===== src/rtl/add_header_arb.sv =====
// add_header_arb: round-robin arbiter over NCH AXIS channels, prefixing each packet with a 1-beat length/channel header.
// Define ADD_HEADER_ARB_SEQNUM_EN to place a per-channel 16-bit sequence number in header bits [47:32].
module add_header_arb #(
    parameter int DW  = 128,
    parameter int NCH = 4,
    localparam int CW = (NCH > 1) ? $clog2(NCH) : 1
) (
    input  logic                  clk,
    input  logic                  resetn,
    input  logic [NCH*DW-1:0]     axis_data_tdata,
    input  logic [NCH*DW/8-1:0]   axis_data_tkeep,
    input  logic [NCH-1:0]        axis_data_tlast,
    input  logic [NCH-1:0]        axis_data_tvalid,
    output logic [NCH-1:0]        axis_data_tready,
    input  logic [NCH*16-1:0]     axis_plen_tdata,
    input  logic [NCH-1:0]        axis_plen_tvalid,
    output logic [NCH-1:0]        axis_plen_tready,
    output logic [DW-1:0]         axis_out_tdata,
    output logic [DW/8-1:0]       axis_out_tkeep,
    output logic                  axis_out_tlast,
    output logic                  axis_out_tvalid,
    input  logic                  axis_out_tready,
    output logic [CW-1:0]         cur_chan
);
    typedef enum logic [1:0] {ARB, HDR, DATA} state_e;
    state_e          state_q, state_d;
    logic [CW-1:0]   grant_q, grant_d, last_q, last_d, pick;
    logic [DW-1:0]   tdata_q, tdata_d, hdr;
    logic [DW/8-1:0] tkeep_q, tkeep_d;
    logic            tlast_q, tlast_d, tvalid_q, tvalid_d;
    logic            slot_free, found, hdr_hs, dat_hs;
    logic [15:0]     plen;
`ifdef ADD_HEADER_ARB_SEQNUM_EN
    logic [15:0]     seq_q [NCH];
`endif

    assign slot_free = ~tvalid_q | axis_out_tready;
    assign plen      = axis_plen_tdata[int'(grant_q)*16 +: 16];
    assign hdr_hs    = (state_q == HDR) && axis_plen_tvalid[grant_q] && slot_free;
    assign dat_hs    = (state_q == DATA) && axis_data_tvalid[grant_q] && slot_free;

    // search starts just after the last winner so every channel gets a turn
    always_comb begin
        found = 1'b0;
        pick  = last_q;
        for (int k = 1; k <= NCH; k++) begin
            if (!found && axis_plen_tvalid[(int'(last_q) + k) % NCH]) begin
                found = 1'b1;
                pick  = CW'((int'(last_q) + k) % NCH);
            end
        end
    end

    always_comb begin
        hdr        = '0;
        hdr[15:0]  = plen;
        hdr[23:16] = 8'(grant_q);
`ifdef ADD_HEADER_ARB_SEQNUM_EN
        hdr[47:32] = seq_q[grant_q];
`endif
    end

    always_ff @(posedge clk or negedge resetn) begin
        if (!resetn) begin
            state_q  <= ARB;
            grant_q  <= '0;
            last_q   <= CW'(NCH - 1);
            tdata_q  <= '0;
            tkeep_q  <= '0;
            tlast_q  <= 1'b0;
            tvalid_q <= 1'b0;
        end else begin
            state_q  <= state_d;
            grant_q  <= grant_d;
            last_q   <= last_d;
            tdata_q  <= tdata_d;
            tkeep_q  <= tkeep_d;
            tlast_q  <= tlast_d;
            tvalid_q <= tvalid_d;
        end
    end

    always_comb begin
        state_d = state_q;
        grant_d = grant_q;
        last_d  = last_q;
        unique case (state_q)
            ARB: if (found) begin
                state_d = HDR;
                grant_d = pick;
                last_d  = pick;
            end
            HDR:  state_d = hdr_hs ? DATA : HDR;
            DATA: state_d = (dat_hs && axis_data_tlast[grant_q]) ? ARB : DATA;
            default: state_d = ARB;
        endcase
    end

    always_comb begin
        tvalid_d = slot_free ? (hdr_hs | dat_hs) : tvalid_q;
        tdata_d  = hdr_hs ? hdr : dat_hs ? axis_data_tdata[int'(grant_q)*DW +: DW] : tdata_q;
        tkeep_d  = hdr_hs ? '1 : dat_hs ? axis_data_tkeep[int'(grant_q)*(DW/8) +: DW/8] : tkeep_q;
        tlast_d  = hdr_hs ? 1'b0 : dat_hs ? axis_data_tlast[grant_q] : tlast_q;
        axis_plen_tready = '0;
        axis_data_tready = '0;
        axis_plen_tready[grant_q] = (state_q == HDR) && slot_free;
        axis_data_tready[grant_q] = (state_q == DATA) && slot_free;
    end

`ifdef ADD_HEADER_ARB_SEQNUM_EN
    always_ff @(posedge clk or negedge resetn) begin
        if (!resetn) begin
            for (int i = 0; i < NCH; i++) seq_q[i] <= '0;
        end else if (hdr_hs) begin
            seq_q[grant_q] <= seq_q[grant_q] + 16'd1;
        end
    end
`endif

    assign axis_out_tdata  = tdata_q;
    assign axis_out_tkeep  = tkeep_q;
    assign axis_out_tlast  = tlast_q;
    assign axis_out_tvalid = tvalid_q;
    assign cur_chan        = grant_q;
endmodule

===== config.mk =====
export PLATFORM = ihp-sg13g2
export DESIGN_NAME = add_header_arb
export DESIGN_NICKNAME = d
export VERILOG_FILES = /design/src/rtl/add_header_arb.sv
export SDC_FILE = /design/constraint.sdc
export NUM_CORES = 1
export LEC_CHECK = 0
export BUFFER_PORTS_ARGS = -buffer_cell sg13g2_buf_2
export CAP_MARGIN = 20
export CORE_AREA = 17 17 262 265
export CTS_CLUSTER_SIZE = 6
export DETAILED_ROUTE_END_ITERATION = 6
export DIE_AREA = 0 0 279 282
export GPL_TIMING_DRIVEN = 0
export SLEW_MARGIN = 5
export SYNTH_ARGS = -nofsm -noshare
export SYNTH_HDL_FRONTEND = slang
export SYNTH_SLANG_ARGS = --single-unit
export TNS_END_PERCENT = 1

===== constraint.sdc =====
create_clock -name clk -period 2.3 [get_ports clk]
set_clock_uncertainty 0.1 [all_clocks]
set_input_delay 0.46 -clock clk [delete_from_list [all_inputs] [get_ports clk]]
set_output_delay 0.46 -clock clk [all_outputs]
set_load 0.05 [all_outputs]

===== ihp-sg13g2_excerpts/config.mk =====
# Some lines of ihp-sg13g2/config.mk
# The design's config.mk overrides what is set with ?=.
export DONT_USE_CELLS += \
sg13g2_lgcp_1 \
sg13g2_sighold \
sg13g2_slgcp_1 \
sg13g2_dfrbp_2
export IO_PLACER_V ?= Metal2
export IO_PLACER_H ?= Metal3
export CORE_MARGIN ?= 17.5
export PLACE_DENSITY ?= 0.65
export MIN_ROUTING_LAYER    ?= Metal2
export MAX_ROUTING_LAYER    ?= Metal5

===== ihp-sg13g2_excerpts/tech.lef =====
# Some lines of ihp-sg13g2/lef/sg13g2_tech.lef
LAYER Metal2
  TYPE ROUTING ;
  DIRECTION VERTICAL ;
  PITCH 0.48 ;
  WIDTH 0.20 ;
END Metal2
LAYER Metal3
  TYPE ROUTING ;
  DIRECTION HORIZONTAL ;
  PITCH 0.42 ;
  WIDTH 0.20 ;
END Metal3
LAYER Metal4
  TYPE ROUTING ;
  DIRECTION VERTICAL ;
  PITCH 0.48 ;
  WIDTH 0.20 ;
END Metal4
LAYER Metal5
  TYPE ROUTING ;
  DIRECTION HORIZONTAL ;
  PITCH 0.42 ;
  WIDTH 0.20 ;
END Metal5
# Some lines of ihp-sg13g2/lef/sg13g2_stdcell.lef
SITE CoreSite
  CLASS CORE ;
  SIZE 0.48 BY 3.78 ;
END CoreSite

===== ihp-sg13g2_excerpts/setRC.tcl =====
# Some lines of ihp-sg13g2/setRC.tcl
# kohm/um and pF/um, for estimates until the routed wires are extracted.
set_layer_rc -layer Metal2 -resistance 2.53519E-03 -capacitance 1.69121E-04
set_layer_rc -layer Metal3 -resistance 1.54329E-03 -capacitance 1.82832E-04
set_layer_rc -layer Metal4 -resistance 6.31424E-04 -capacitance 1.66454E-04
set_layer_rc -layer Metal5 -resistance 6.84051E-04 -capacitance 8.57431E-05
set_wire_rc -signal -resistance 2.07259E-03 -capacitance 1.73072E-04
set_wire_rc -clock -resistance 2.48603E-03 -capacitance 1.44812E-04

===== ihp-sg13g2_excerpts/cells.lib =====
/* An excerpt, not the whole library; the values are those that the flow read. Cells: for some kinds
   of gate, the type with the most instances after synthesis of the first run. Some cells of the
   worst setup path after layout of the first run are included. Delay tables are given for some arcs
   of that path. Other cells, attributes and tables are omitted. */
/* ihp-sg13g2/lib/sg13g2_stdcell_typ_1p20V_25C.lib */
library (sg13g2_stdcell_typ_1p20V_25C) {
  delay_model : table_lookup;
  capacitive_load_unit (1,pf);
  leakage_power_unit : "1pW";
  time_unit : "1ns";
  voltage_unit : "1V";
  nom_temperature : 25;
  nom_voltage : 1.2;
  operating_conditions (sg13g2_stdcell_typ_1p20V_25C) {
    process : 1;
    temperature : 25;
    voltage : 1.2;
  }
  lu_table_template (TIMING_DELAY_7x7ds1) {
    variable_1 : input_net_transition;
    variable_2 : total_output_net_capacitance;
  }
  cell (sg13g2_dfrbpq_1) {
    area : 48.9888;
    cell_leakage_power : 510.516;
    pin (Q) {
      direction : "output";
      function : "IQ";
      timing () {
        related_pin : "CLK";
        timing_sense : non_unate;
        timing_type : rising_edge;
        cell_rise (TIMING_DELAY_7x7ds1) {
          index_1 ("0.0186, 0.0966, 0.174, 0.3294, 0.6408, 1.263, 2.5074");
          index_2 ("0.001, 0.0234, 0.039, 0.0648, 0.108, 0.18, 0.3");
          values ( \
            "0.156312, 0.221556, 0.264872, 0.336742, 0.456284, 0.655461, 0.98727", \
            "0.193883, 0.259702, 0.303134, 0.374646, 0.494267, 0.693571, 1.02603", \
            "0.219552, 0.28525, 0.328671, 0.400172, 0.519756, 0.718981, 1.05283", \
            "0.258003, 0.323679, 0.367198, 0.438686, 0.558207, 0.75734, 1.0894", \
            "0.313349, 0.378983, 0.422406, 0.494019, 0.613563, 0.812697, 1.14462", \
            "0.389671, 0.455303, 0.498808, 0.570266, 0.689911, 0.889149, 1.22102", \
            "0.492522, 0.55849, 0.601935, 0.673454, 0.793027, 0.992345, 1.32417" \
          );
        }
      }
    }
    pin (CLK) {
      direction : "input";
      capacitance : 0.00276968;
    }
    pin (D) {
      direction : "input";
      capacitance : 0.00141962;
    }
    pin (RESET_B) {
      direction : "input";
      capacitance : 0.00508666;
    }
    ff (IQ,IQN) {
      clear : "RESET_B'";
      clocked_on : "CLK";
      next_state : "D";
    }
  }
  cell (sg13g2_inv_1) {
    area : 5.4432;
    cell_leakage_power : 63.0032;
    pin (Y) {
      direction : "output";
      function : "!(A)";
    }
    pin (A) {
      direction : "input";
      capacitance : 0.00286745;
    }
  }
  cell (sg13g2_mux4_1) {
    area : 38.1024;
    cell_leakage_power : 464.975;
    pin (X) {
      direction : "output";
      function : "(A0*(!S0*!S1))+(A1*(S0*!S1))+(A2*(!S0*S1))+(A3*(S0*S1))";
    }
    pin (A0) {
      direction : "input";
      capacitance : 0.0027824;
    }
    pin (A1) {
      direction : "input";
      capacitance : 0.00275974;
    }
    pin (A2) {
      direction : "input";
      capacitance : 0.00278105;
    }
    pin (A3) {
      direction : "input";
      capacitance : 0.00284281;
    }
    pin (S0) {
      direction : "input";
      capacitance : 0.00824878;
    }
    pin (S1) {
      direction : "input";
      capacitance : 0.00501805;
    }
  }
  cell (sg13g2_nand2_1) {
    area : 7.2576;
    cell_leakage_power : 81.2456;
    pin (Y) {
      direction : "output";
      function : "!(A*B)";
      timing () {
        related_pin : "A";
        timing_sense : negative_unate;
        timing_type : combinational;
        cell_fall (TIMING_DELAY_7x7ds1) {
          index_1 ("0.0186, 0.0966, 0.174, 0.3294, 0.6408, 1.263, 2.5074");
          index_2 ("0.001, 0.0234, 0.039, 0.0648, 0.108, 0.18, 0.3");
          values ( \
            "0.0301493, 0.124142, 0.187883, 0.29313, 0.469409, 0.762919, 1.25192", \
            "0.0529312, 0.165599, 0.230177, 0.335584, 0.511926, 0.805905, 1.2946", \
            "0.0657727, 0.201198, 0.27019, 0.377409, 0.55381, 0.84744, 1.33675", \
            "0.083334, 0.257155, 0.338092, 0.455491, 0.636576, 0.930417, 1.41947", \
            "0.108238, 0.339725, 0.442995, 0.58445, 0.789091, 1.09727, 1.58804", \
            "0.142924, 0.458353, 0.594399, 0.778627, 1.03151, 1.38982, 1.91688", \
            "0.191579, 0.617376, 0.80621, 1.05328, 1.38733, 1.84044, 2.47157" \
          );
        }
      }
    }
    pin (A) {
      direction : "input";
      capacitance : 0.00288593;
    }
    pin (B) {
      direction : "input";
      capacitance : 0.00297812;
    }
  }
  cell (sg13g2_o21ai_1) {
    area : 9.072;
    cell_leakage_power : 126.64;
    pin (Y) {
      direction : "output";
      function : "!((A1+A2)*B1)";
    }
    pin (A1) {
      direction : "input";
      capacitance : 0.00337155;
    }
    pin (A2) {
      direction : "input";
      capacitance : 0.0033406;
    }
    pin (B1) {
      direction : "input";
      capacitance : 0.00320963;
    }
  }
}

# [Word level (Yosys, flattened, before mapping)]
# Index checks and enable logic that the tools add are counted.
[word_totals] in_bits=655 output_inout_bits=156 register_bits=152 wordCells=91
[op_classes] reduce_logical=21 add_sub_neg=4 shift=3 eq_ne=3 n_mux=38 n_lt_le_gt_ge=6 bitwise=9
[ops] cell="$shiftx 512x10->128" count=1
[ops] cell="$mux 128" count=2
[ops] cell="$shiftx 64x7->16" count=2
[ops] cell="$mux 16" count=2
[ops] cell="$mux 1" count=18
[ops] cell="$lt 3x4->1 const B" count=4
[ops] cell="$bmux 1 s2" count=7
[ops] cell="$mux 2" count=7
[ops] cell="$logic_and 1x1->1" count=11
[ops] cell="$and 4x4->4" count=2
[ops] cell="$reduce_or 2->1" count=4
[ops] cell="$pmux 2 s3" count=1
[ops] cell="$add 2x1->2 const B" count=2
[ops] cell="$add 2x2->2 const B" count=2
[ops] cell="$and 1x1->1 const A" count=4
[ops] cell="$logic_not 1->1" count=3
[ops] cell="$lt 2x3->1 const B" count=1
[ops] cell="$demux 1 s2" count=1
[ops] cell="$eq 2x1->1 const B" count=1
[ops] cell="$eq 2x2->1 const B" count=1
[ops] cell="$ge 2x1->1 const B" count=1
[ops] cell="$logic_not 2->1" count=1
[ops] cell="$ne 2x2->1 const B" count=1
[ops] cell="$or 1x1->1" count=2
[ops] cell="3 further kinds" count=3

# [Logic depth before layout (Yosys ltp)]
# Gate-level depths: netlist of the first run.
[logic_depth] ltp_word=18 mapped_depth=9

# [Least setup slack after synthesis of the first run]
# Ideal clock, no wire load.
[synth_path] path_kind="reg2out" from="register grant_q[1], in the netlist cur_chan[1]" to="output axis_data_tready[2]" n_path_buf=3 path_slack_ns=0.458 required_ns=1.740 arrival_time_ns=1.282 stages_incl_launch_ff=6 cell_sequence="dfrbpq_1 > buf_8 > buf_2 > buf_1 > nand2b_1 > nor2_1"
[synth_via] elab_chain_cells=5 elab_cells_between_ends=6
[synth_lines] item="start, declared" line_no="27" rtl="logic [CW-1:0] grant_q, grant_d, last_q, last_d, pick;"
[synth_lines] item="start signal, assigned" line_no="74" rtl="grant_q <= grant_d;"
[synth_lines] item="$lt 2x3->1 (implied by the code) or $ge 2x1->1 (tied branches)" line_no="107" rtl="axis_data_tready[grant_q] = (state_q == DATA) && slot_free;"
[synth_lines] item="$logic_and 1x1->1" line_no="107"
[synth_lines] item="$mux 1 (implied by the code)" line_no="107"
[synth_lines] item="$demux 1 s2 (*)" line_no="107"
[synth_lines] item="$and 4x4->4 (no line) (*)"
[synth_lines] item="end, declared" line_no="14" rtl="output logic [NCH-1:0] axis_data_tready,"
# Every way passes the cells marked *; elsewhere a longest branch is shown, timed or not.

# [Worst setup path in the final report of the first run]
[layout_path] from="register grant_q[1], in the netlist cur_chan[1]" to="output axis_data_tready[3]"
# Same word-level chain as after synthesis.

# [Use of the excerpt's cells after synthesis of the first run]
[synth_cell_usage] cell_type="inv_1" count=167 total_area_um2=909.0
[synth_cell_usage] cell_type="mux4_1" count=163 total_area_um2=6210.7
[synth_cell_usage] cell_type="dfrbpq_1" count=152 total_area_um2=7446.3
[synth_cell_usage] cell_type="o21ai_1" count=130 total_area_um2=1179.4
[synth_cell_usage] cell_type="nand2_1" count=115 total_area_um2=834.6
[synth_cell_usage] cell_type="other types (21)" count=147 total_area_um2=1909.2
[synth_cell_usage] cell_type="all cells" count=874 total_area_um2=18489.2

# [Cell delays on the worst setup path of the routed design of the first run]
# Loads are pin plus wire capacitance. Wire resistance can move a delay away from a plain table lookup.
[layout_launch] path_kind="reg2out" launch_clock_arrival_ns=0.3630
[layout_arcs] cell_type="dfrbpq_1" arc="CLK -> Q" edge_in_out="rise -> rise" wire_delay_in_ns=0.0000 input_transition_ns=0.0278 load_cap_pF=0.0145 cell_delay_ns=0.2000 t_out_ns=0.5630
[layout_arcs] cell_type="buf_8" arc="A -> X" edge_in_out="rise -> rise" wire_delay_in_ns=0.0001 input_transition_ns=0.0672 load_cap_pF=0.0310 cell_delay_ns=0.0910 t_out_ns=0.6541
[layout_arcs] cell_type="buf_4" arc="A -> X" edge_in_out="rise -> rise" wire_delay_in_ns=0.0003 input_transition_ns=0.0301 load_cap_pF=0.0775 cell_delay_ns=0.1382 t_out_ns=0.7926
[layout_arcs] cell_type="buf_4" arc="A -> X" edge_in_out="rise -> rise" wire_delay_in_ns=0.0016 input_transition_ns=0.0920 load_cap_pF=0.0545 cell_delay_ns=0.1534 t_out_ns=0.9477
[layout_arcs] cell_type="buf_8" arc="A -> X" edge_in_out="rise -> rise" wire_delay_in_ns=0.0005 input_transition_ns=0.0703 load_cap_pF=0.0915 cell_delay_ns=0.1159 t_out_ns=1.0642
[layout_arcs] cell_type="buf_2" arc="A -> X" edge_in_out="rise -> rise" wire_delay_in_ns=0.0023 input_transition_ns=0.0583 load_cap_pF=0.0178 cell_delay_ns=0.1010 t_out_ns=1.1674
[layout_arcs] cell_type="buf_4" arc="A -> X" edge_in_out="rise -> rise" wire_delay_in_ns=0.0001 input_transition_ns=0.0473 load_cap_pF=0.0435 cell_delay_ns=0.1208 t_out_ns=1.2883
[layout_arcs] cell_type="nand2_1" arc="A -> Y" edge_in_out="rise -> fall" wire_delay_in_ns=0.0005 input_transition_ns=0.0586 load_cap_pF=0.0072 cell_delay_ns=0.0703 t_out_ns=1.3590
[layout_arcs] cell_type="nor2_1" arc="B -> Y" edge_in_out="fall -> rise" wire_delay_in_ns=0.0000 input_transition_ns=0.0599 load_cap_pF=0.0081 cell_delay_ns=0.0917 t_out_ns=1.4508
[layout_arcs] cell_type="buf_2" arc="A -> X" edge_in_out="rise -> rise" wire_delay_in_ns=0.0001 input_transition_ns=0.0907 load_cap_pF=0.0558 cell_delay_ns=0.1736 t_out_ns=1.6245
[layout_path_end] arrival_time_ns=1.6256 required_ns=1.7400 path_slack_ns=0.1144

==> key figures, run 1 <==
Run status
  • Outcome: finished, violations left
  • Failing checks: max-fanout violations

Synthesis
  • Area of the mapped netlist: around 18,000 µm²
  • Synth warn: 1
  • Synthesized net count: around 1,500
  • Post-Synthesis Cells: roughly 870
  • Synth cell types: 26
  • Flops & latches, synth: 152
  • Register area share after synthesis: approximately two fifths
  • Mean Syn Cell Area: between 20 and 25 µm²
  • Most used DFF post-synth: dfrbpq_1

Clock tree
  • H-tree Lvls: 5
  • TritonCTS clock tree: built
  • # Post-CTS Setup Buffers: 0
  • Maximum buffer depth of the clock tree: 3
  • CTS Hold Buffers Added: 0
  • Sink Count: ~150
  • CTS root buf: buf_8
  • CTS Buf Count: 49
  • Clk slew on worst S/H paths: about 0.03 ns
  • Clk Latency, worst-skew pair: between 0.3 and 0.4 ns

Worst setup path
  • FF-to-FF End: axis_out_tdata[119]
  • CP Cell Sequence: buf_8 > buf_4 > buf_4 > buf_8 > buf_2 > buf_4 > nand2_1 > nor2_1 > buf_2
  • Crit end category: primary output
  • Startpoint types: flip-flop
  • Setup CP Type: reg -> out
  • Crit path max fanout: 8
  • Worst path top cell family by delay: buffers and inverters
  • Cell depth of the worst setup path: 9
  • CP peak stage delay: roughly 0.2 ns
  • CP dominant cell by count: buf_4
  • CP bufs+invs: 7
  • CP max stage cell: dfrbpq_1
  • Critical path required time: ~1.7 ns
  • Critical path origin: cur_chan[1]
  • Worst Path Arrival: 1.63 ns
  • Crit path capture: axis_data_tready[3]
  • Worst R2R Setup Slack: approximately 0.23 ns
  • R2R cell count: 12
  • Reg-to-Reg Start: cur_chan[1]

Finish
  • Most frequent cells in the layout: 836 x buf_2, 175 x inv_1, 163 x mux4_1
  • FILL cells: about 3,500
  • Area Growth Syn to Fin: 52.2%
  • # diodes: 0
  • Final non-filler cell total: about 1,800
  • Share of cells above drive strength 1: about half
  • Commonest non-fill, non-tap cell in the layout: buf_2
  • Nets@finish: about 2,500
  • Final instance area: 28,100 µm²

Place
  • RePlAce Congestion: 0.656
  • Total placed cells including tap cells: between 1,500 and 2,000
  • Detailed placer's ending HPWL: 68.9 mm
  • Port-buffer cells: 809
  • Dpl cell area: roughly 27,000 µm²

GRT
  • GRT Util Overall: 12.6%
  • First-pass GRT wire length: 108 mm
  • Grt total ovfl: 0
  • Initial antenna violation count: 0
  • Vias in the first global route: roughly 12,000
  • Largest net degree at the start of global routing: 17

Detailed routing
  • DRC: 0
  • DRT iter0 DRCs: between 700 and 800
  • TritonRoute pass-1 iters: 5
  • Average wire per standard cell: about 43 µm
  • Post-route ant nets: 0
  • Vias per cell: 5.98
  • Overall routed net length: about 80 mm
  • Via count: 11,000

Floorplan
  • Tapcells: 0
  • Die Y: ~280 µm
  • Starting Density: 30.8%
  • I/O pin count: between 800 and 900
  • Die area: a little under 80,000 µm²
  • CORE AREA: 60,000 µm²
  • Die width: between 200 and 300 µm
  • Core Rows: 65

STA
  • RSZ-0062 raised after global routing: false
  • Setup Viol. Count Final: 0
  • Max-slew violations: 0
  • Hold Fails Final Rpt: 0
  • Max-fanout violation count: 1
  • Worst slew pin tran: roughly 0.5 ns
  • Fmax: ~0.46 GHz
  • Minimum clock period: about 2.2 ns
  • Final worst path period share: between 90% and 100%
  • Slew margin rel.: about four fifths

Worst hold path
  • HP Class: reg -> reg

Job
  • Number of max-cap violations: 0

Pwr
  • Leak pwr: ~2.2 µW
  • Cell Pwr Density: slightly below 600 nW/µm²
  • Maximum vdd drop: between 0.006 and 0.007 V
-- per-layer routing --
metal | track usage (%) | wire [µm]
Metal4 | 0.317 | 2300
Metal5 | 0 | 120
Metal3 | 21.6 | 37400
Metal2 | 28.9 | 39000
-- final cells by class --
cell class	instances	area [µm²]	area share, %
clock buffer	49	1500	5.34
inverter	167	909	3.23
timing repair buffer	907	8100	28.8
clock inverter	8	43.5	0.155
buffer	76	1180	4.20
multi-input combinational	479	8960	31.8
sequential	152	7450	26.5
-- worst min path at each step --
stage | startpoint | end | slack [ns] | cells after the start
after floorplan | state_q[1] | state_q[0] | 0.17 | 1
after global placement | state_q[1] | state_q[0] | 0.18 | 1
after detailed placement | axis_out_tdata[27] | axis_out_tdata[27] | 0.19 | 2
after CTS | axis_out_tkeep[10] | axis_out_tkeep[10] | 0.20 | 2
after global routing | axis_out_tdata[23] | axis_out_tdata[23] | 0.21 | 2
final | axis_out_tdata[96] | axis_out_tdata[96] | 0.19 | 2
-- registers in the layout, summed over array words and instances, names as in the netlist --
name,cells
axis_out_tkeep,16
state_q,2
axis_out_tdata,128
axis_out_tvalid,1
axis_out_tlast,1
cur_chan,2
last_q,2
-- per-stage QoR --
step	setup TNS, ns	power (µW)	utilization [%]	setup WS, ns	hold WS (ns)
after global placement	-63.52	12800	43.0	-0.501	0.181
after detailed placement	-21.25	13200	44.2	-0.325	0.189
final	0	16200	46.9	0.114	0.194
after floorplan	0	10700	-	0.458	0.171
after CTS	0	16300	46.8	0.00273	0.196
after global routing	0	16900	46.9	0.00822	0.208
-- what timing repair did --
| item | 4_1_cts | 5_1_grt |
|---|---|---|
| hold endpoints to repair | 0 | 0 |
| resized for setup | 11 | 5 |
| pin swaps | 0 | 0 |
| endpoints found under the setup margin | 102 | 22 |
-- worst register-to-register path, stage delays in order, from the launching register on --
cell	delay, ns
dfrbpq_1	0.20
buf_8	0.09
buf_4	0.14
mux4_1	0.12
and4_1	0.17
buf_4	0.10
or2_1	0.09
buf_8	0.08
buf_8	0.07
buf_1	0.27
buf_8	0.16
buf_1	0.24
o21ai_1	0.11
-- kinds of logic (layout without fill, tap and decap cells) --
logic type / count (synthesis) / after routing / share of synthesized area, %
buffers and inverters: 243 / 1207 / 11.3
and+or+nand+nor: 143 / 143 / 5.87
DFF: 152 / 152 / 40.3
muxes: 164 / 164 / 33.7
AOI/OAI and AO/OA: 172 / 172 / 8.90
-- Yosys cell counts, types with 3 or more instances --
cell type,number,area (µm²)
buf_16,11,499
a22oi_1,35,380
nand2_1,115,835
buf_4,4,58.1
o21ai_1,130,1180
buf_1,29,210
buf_8,8,189
nor2_1,10,72.6
inv_1,167,909
a221oi_1,3,43.5
dfrbpq_1,152,7450
mux4_1,163,6210
nor3_1,5,45.4
buf_2,24,218
-- power breakdown --
part | switching [µW] | total, µW | internal, µW
clock network | 987 | 3060 | 2070
registers | 212 | 4660 | 4450
logic | 4160 | 8520 | 4360
total | 5360 | 16200 | 10900
Note: power is estimated with default switching activity, not from simulation.
==> run 2: changes to the inputs <==
ABC_AREA = 1   (was not set)
==> key figures, run 2 <==
Run status
  • Outcome: finished, violations left
  • Failing checks: max-fanout violations

Place
  • Detailed placer's ending HPWL: between 80 and 90 mm
  • Port-buffer cells: approximately 800
  • Total placed cells including tap cells: 2,026
  • RePlAce Congestion: 0.642

Pwr
  • P_int: 10,700 µW
  • Switching power total: 8090 µW
  • Clock power frac: between 10% and 20%
  • Maximum vdd drop: approximately 0.016 V
  • Sw Share: 43.1%
  • Cell Pwr Density: ~700 nW/µm²
  • Overall power: between 15,000 and 20,000 µW
  • Logic pwr share: 52.2%
  • Share of power burned in registers: 31.4%
  • Leak pwr: between 2 and 2.5 µW

Floorplan
  • Die area: between 70,000 and 80,000 µm²
  • I/O pin count: a little over 800
  • Die width: ~280 µm
  • CORE AREA: 60,000 µm²
  • Starting Density: roughly 28%
  • Core Rows: 65
  • Die Y: 282 µm
  • Tapcells: 0

Detailed routing
  • Overall routed net length: about 100 mm
  • Via count: 13,900
  • Post-route ant nets: 0
  • Wire length on Metal4: 6.37 mm
  • DRT iter0 DRCs: 1,361
  • Vias per cell: 6.67
  • DRC: 0
  • Max Used Layer: Metal5
  • TritonRoute pass-1 iters: 5
  • Metal3 routed WL: just under 50 mm
  • Wl on Metal2: 42.9 mm
  • Average wire per standard cell: 47.5 µm

Clock tree
  • TritonCTS clock tree: built
  • CTS root buf: buf_8
  • CTS Buf Count: a little under 50
  • Sink Count: around 150
  • H-tree Lvls: 5
  • Maximum buffer depth of the clock tree: 3
  • Clk Latency, worst-skew pair: between 0.3 and 0.4 ns
  • Clk slew on worst S/H paths: 0.03 ns
  • CTS Hold Buffers Added: 0

STA
  • WHS: around 0.19 ns
  • Hold Fails Final Rpt: 0
  • Minimum clock period: between 2 and 2.5 ns
  • Slew margin rel.: around four fifths
  • RSZ-0062 raised after global routing: false
  • Max-fanout violation count: 1
  • Setup Viol. Count Final: 0
  • Final worst path period share: a little over nine tenths
  • Fmax: roughly 0.46 GHz
  • Worst slew pin tran: 0.463 ns
  • Max-slew violations: 0

Finish
  • Most frequent cells in the layout: 828 x buf_2, 337 x a22oi_1, 180 x buf_1
  • Number of flip-flops in the largest register: 128
  • Final core occ: between 40% and 50%
  • Share of cells above drive strength 1: approximately 45%
  • Area of the multi-input gates: between 7000 and 8000 µm²
  • # diodes: 0
  • Nets@finish: 2,734
  • Commonest non-fill, non-tap cell in the layout: buf_2
  • Register area: between 7000 and 8000 µm²
  • Final non-filler cell total: 2,085
  • Area Growth Syn to Fin: 62.3%
  • FILL cells: between 3,000 and 4,000

Synthesis
  • Area of the mapped netlist: ~17,000 µm²
  • Mean Syn Cell Area: 15.3 µm²
  • Post-Synthesis Cells: 1,084
  • Most used DFF post-synth: dfrbpq_1
  • Commonest cells post-synth: 337 x a22oi_1, 152 x dfrbpq_1, 144 x nand2_1, 118 x a21oi_1, 110 x a21o_1
  • Synthesized net count: around 1,700
  • Yosys top cell by area: dfrbpq_1
  • Most frequent cell after synthesis: a22oi_1
  • Flops & latches, synth: roughly 150
  • Synth cell types: 24
  • Top post-synthesis cells by area: dfrbpq_1 45%, a22oi_1 22%, a21o_1 8.4%
  • Register area share after synthesis: 44.9%
  • Top cell type's share of synthesized area: roughly 45%
  • Synth warn: 1

Worst setup path
  • Crit path max fanout: 8
  • CP max stage cell: dfrbpq_1
  • CP Cell Sequence: buf_8 > nor2_2 > buf_4 > buf_8 > buf_2 > buf_8 > buf_8 > buf_8 > inv_1 > nor2_2 > buf_8
  • Worst Path Arrival: between 1.5 and 2 ns
  • CP dominant cell by count: buf_8
  • Critical path required time: about 1.7 ns
  • Setup CP Type: reg -> out
  • CP peak stage delay: around 0.19 ns
  • Startpoint types: flip-flop
  • Crit end category: primary output

Job
  • Number of max-cap violations: 0

Worst hold path
  • HP Class: reg -> reg

GRT
  • Vias in the first global route: roughly 14,000
  • First-pass GRT wire length: roughly 130 mm
  • Largest net degree at the start of global routing: 17
  • GRT Util Overall: between 10% and 20%
  • Initial antenna violation count: 0
  • Grt total ovfl: 0
[run 2: final cells by class]
type | count | area share (%)
Buffer | 109 | 4.32
Clock buffer | 49 | 5.58
Clock inverter | 8 | 0.162
Inverter | 37 | 0.788
Multi-Input combinational cell | 786 | 29.4
Sequential cell | 152 | 27.7
Timing Repair Buffer | 944 | 32.1
[run 2: what timing repair did]
item,4_1_cts,5_1_grt
resized for setup,72,14
pin swaps,0,1
cloned,0,0
setup buffers,2,0
endpoints found under the setup margin,145,46
[run 2: worst paths after layout]
path / to / cells past startpoint / slack (ns) / start
max reg2reg: axis_out_tdata[108] / 17 / 0.14 / cur_chan[1]
min in group asynchronous: axis_out_tdata[125] / 2 / 0.46 / resetn
max: axis_data_tready[0] / 11 / 0.11 / cur_chan[1]
min: axis_out_tkeep[3] / 2 / 0.19 / axis_out_tkeep[3]
max in group asynchronous: axis_out_tdata[11] / 5 / 0.76 / resetn
min reg2reg: axis_out_tkeep[3] / 2 / 0.19 / axis_out_tkeep[3]
[run 2: routing by layer]
metal | GRT usage (%) | vias up
Metal3 | 28.4 | 808
Metal4 | 0.924 | 42
Metal2 | 33.6 | 6818
Metal1 | - | 6236
Metal5 | 0.150 | -
[run 2: power by group through the flow]
stage | Sequential, µW | Combinational, µW | Clock [µW]
floorplan | 7860 | 3260 | 0
global placement | 5890 | 8620 | 0
detailed placement | 5900 | 9300 | 0
CTS | 5890 | 9600 | 3100
global route | 5990 | 10400 | 3230
finish | 5900 | 9800 | 3080
[run 2: stage by stage]
stage / setup slack, ns / setup TNS, ns / instance area [µm²]
after global placement: -0.488 / -64.79 / 23900
after detailed placement: -0.887 / -61.90 / 24900
after CTS: -0.0129 / -0.0129 / 26800
after floorplan: 0.419 / 0 / 16600
after global routing: 0.00243 / 0 / 26900
final: 0.113 / 0 / 26900
[run 2: cell families (layout without fill, tap and decap cells)]
logic type	Yosys count	in the layout	share of synthesized area (%)
AOI/OAI and AO/OA	574	574	37.6
xor gates and xnor gates	2	2	0.175
buffers and inverters	146	1147	7.61
DFF	152	152	44.9
and+or+nand+nor	210	210	9.72
[run 2: critical path, delay by kind of cell, from the launching register on]
kind                   cells  cell delay, ns
flip-flops                 1            0.19
AND/OR/NAND/NOR            2            0.16
buffers and inverters      9            0.91
==> run 3: changes to the inputs <==
CORE_AREA = 17 17 259 262   (was 17 17 262 265)
DIE_AREA = 0 0 276 279   (was 0 0 279 282)
==> key figures, run 3 (synthesis results as in run 2) <==
Run status
  • Outcome: finished, violations left
  • Failing checks: max-fanout violations

Job
  • Number of max-cap violations: 0

Floorplan
  • Die width: ~280 µm
  • I/O pin count: around 810
  • CORE AREA: 58,400 µm²
  • Tapcells: 0
  • Die area: between 70,000 and 80,000 µm²
  • Core Rows: 64
  • Starting Density: approximately 28%
  • Die Y: 279 µm

Worst hold path
  • HP Class: reg -> reg

STA
  • Hold Fails Final Rpt: 0
  • Final worst path period share: a little over nine tenths
  • Max-slew violations: 0
  • Worst slew pin tran: approximately 0.46 ns
  • Fmax: around 0.46 GHz
  • Max-fanout violation count: 1
  • Slew margin rel.: 81.8%
  • Final TNS setup: 0 ns
  • Setup Viol. Count Final: 0
  • Minimum clock period: approximately 2.2 ns

Worst setup path
  • Crit end category: primary output
  • Startpoint types: flip-flop
  • Worst Path Arrival: around 1.6 ns
  • Setup CP Type: reg -> out
  • Crit path max fanout: 8
  • Critical path required time: 1.74 ns

Pwr
  • Leak pwr: between 2 and 2.5 µW
  • Share of power burned in registers: 31.5%
  • Maximum vdd drop: 0.0112 V
  • P_int: roughly 11,000 µW
  • Logic pwr share: a little over half
  • Cell Pwr Density: a little under 700 nW/µm²
  • Switching power total: approximately 8100 µW
  • Clock power frac: 16.3%
  • Overall power: 18,800 µW
  • Sw Share: 43.0%

Detailed routing
  • Wire length on Metal4: around 6.4 mm
  • Metal3 routed WL: around 47 mm
  • Post-route ant nets: 0
  • DRC: 0
  • Overall routed net length: 97.8 mm
  • TritonRoute pass-1 iters: 5
  • Wl on Metal2: 43.7 mm
  • DRT iter0 DRCs: ~1,200
  • Average wire per standard cell: between 40 and 50 µm
  • Via count: 13,900
  • Vias per cell: between 6 and 7

Finish
  • FILL cells: roughly 3,700
  • # diodes: 0
  • Commonest non-fill, non-tap cell in the layout: buf_2
  • Nets@finish: 2,737
  • Area Growth Syn to Fin: 62.6%
  • Final core occ: a little under half
  • Number of flip-flops in the largest register: about 130
  • Most frequent cells in the layout: 830 x buf_2, 337 x a22oi_1, 181 x buf_1
  • Share of cells above drive strength 1: between 40 and 50%

GRT
  • Largest net degree at the start of global routing: 17
  • GR peak layer: Metal2
  • GR Metal3 Demand/Resource: between 20 and 30%
  • Grt total ovfl: 0
  • GRT Util Overall: 15.9%
  • Vias in the first global route: between 10,000 and 15,000
  • First-pass GRT wire length: roughly 130 mm
  • Initial antenna violation count: 1
  • Metal4 Usage GRT: approximately 1.1%
  • Metal2 Resource Use GR: around a third

Clock tree
  • CTS Buf Count: slightly below 50
  • Clk Latency, worst-skew pair: roughly 0.37 ns
  • CTS root buf: buf_8
  • TritonCTS clock tree: built
  • H-tree Lvls: 5
  • Sink Count: 152
  • Maximum buffer depth of the clock tree: 3
  • CTS Hold Buffers Added: 0
  • Clk slew on worst S/H paths: about 0.03 ns

Place
  • Port-buffer cells: slightly above 800
  • RePlAce Congestion: between 0.6 and 0.7
  • Detailed placer's ending HPWL: roughly 85 mm
[run 3: changes by cell type in the layout (fill, tap and decap cells not counted), sizes merged]
cell / delta
buf: +3
[run 3: layout make-up]
cell class | instances | area (µm²) | area share, %
inverter | 37 | 210 | 0.780
clock inverter | 8 | 43.5 | 0.161
timing repair buffer | 947 | 8670 | 32.1
sequential | 152 | 7450 | 27.6
clock buffer | 49 | 1500 | 5.58
multi-input combinational | 786 | 7910 | 29.3
buffer | 109 | 1180 | 4.38
[run 3: power groups by stage]
| stage | combinational (µW) | clock, µW | sequential, µW |
|---|---|---|---|
| after floorplan | 3260 | 0 | 7860 |
| after global placement | 8590 | 0 | 5890 |
| after detailed placement | 9290 | 0 | 5910 |
| after CTS | 9590 | 3080 | 5900 |
| after global routing | 10300 | 3200 | 6000 |
| final | 9800 | 3070 | 5910 |
[run 3: through the flow]
stage / hold slack, ns / std cells / instance area, µm² / setup WS, ns
2_1_floorplan: 0.163 / 1084 / 16600 / 0.419
3_3_place_gp: 0.180 / 1894 / 23900 / -0.493
3_5_place_dp: 0.180 / 2027 / 24900 / -0.953
4_1_cts: 0.189 / 2084 / 26800 / -0.00745
5_1_grt: 0.190 / 2088 / 27000 / -0.0337
6_report: 0.191 / 2088 / 27000 / 0.102
[run 3: final timing paths]
path / startpoint / depth (start not counted) / slack, ns / end
worst max-delay path: cur_chan[1] / 11 / 0.10 / axis_plen_tready[1]
worst min-delay path: axis_out_tkeep[4] / 2 / 0.19 / axis_out_tkeep[4]
worst max register to register: cur_chan[1] / 17 / 0.15 / axis_out_tdata[92]
worst min register to register: axis_out_tkeep[4] / 2 / 0.19 / axis_out_tkeep[4]
max in group asynchronous: resetn / 5 / 0.96 / axis_out_tdata[54]
min in group asynchronous: resetn / 3 / 0.55 / axis_out_tvalid
[run 3: critical path, cell delays in order (launching register included)]
cell and delay [ns]:
dfrbpq_2 0.19, buf_8 0.09, nor2_2 0.09, buf_8 0.10, buf_8 0.09, buf_4 0.13, buf_16 0.10, buf_8 0.08
buf_8 0.09, inv_2 0.08, nor2_2 0.09, buf_8 0.11
[run 3: routing by layer]
metal,share of wire [%],vias up
Metal5,1.1,-
Metal4,6.5,64
Metal3,48,824
Metal2,45,6755
Metal1,-,6241
[run 3: timing repair]
action,CTS,global route
resized for setup,71,16
setup endpoints to repair,137,67
setup buffers,0,2
hold endpoints to repair,0,0
pin swaps,0,3
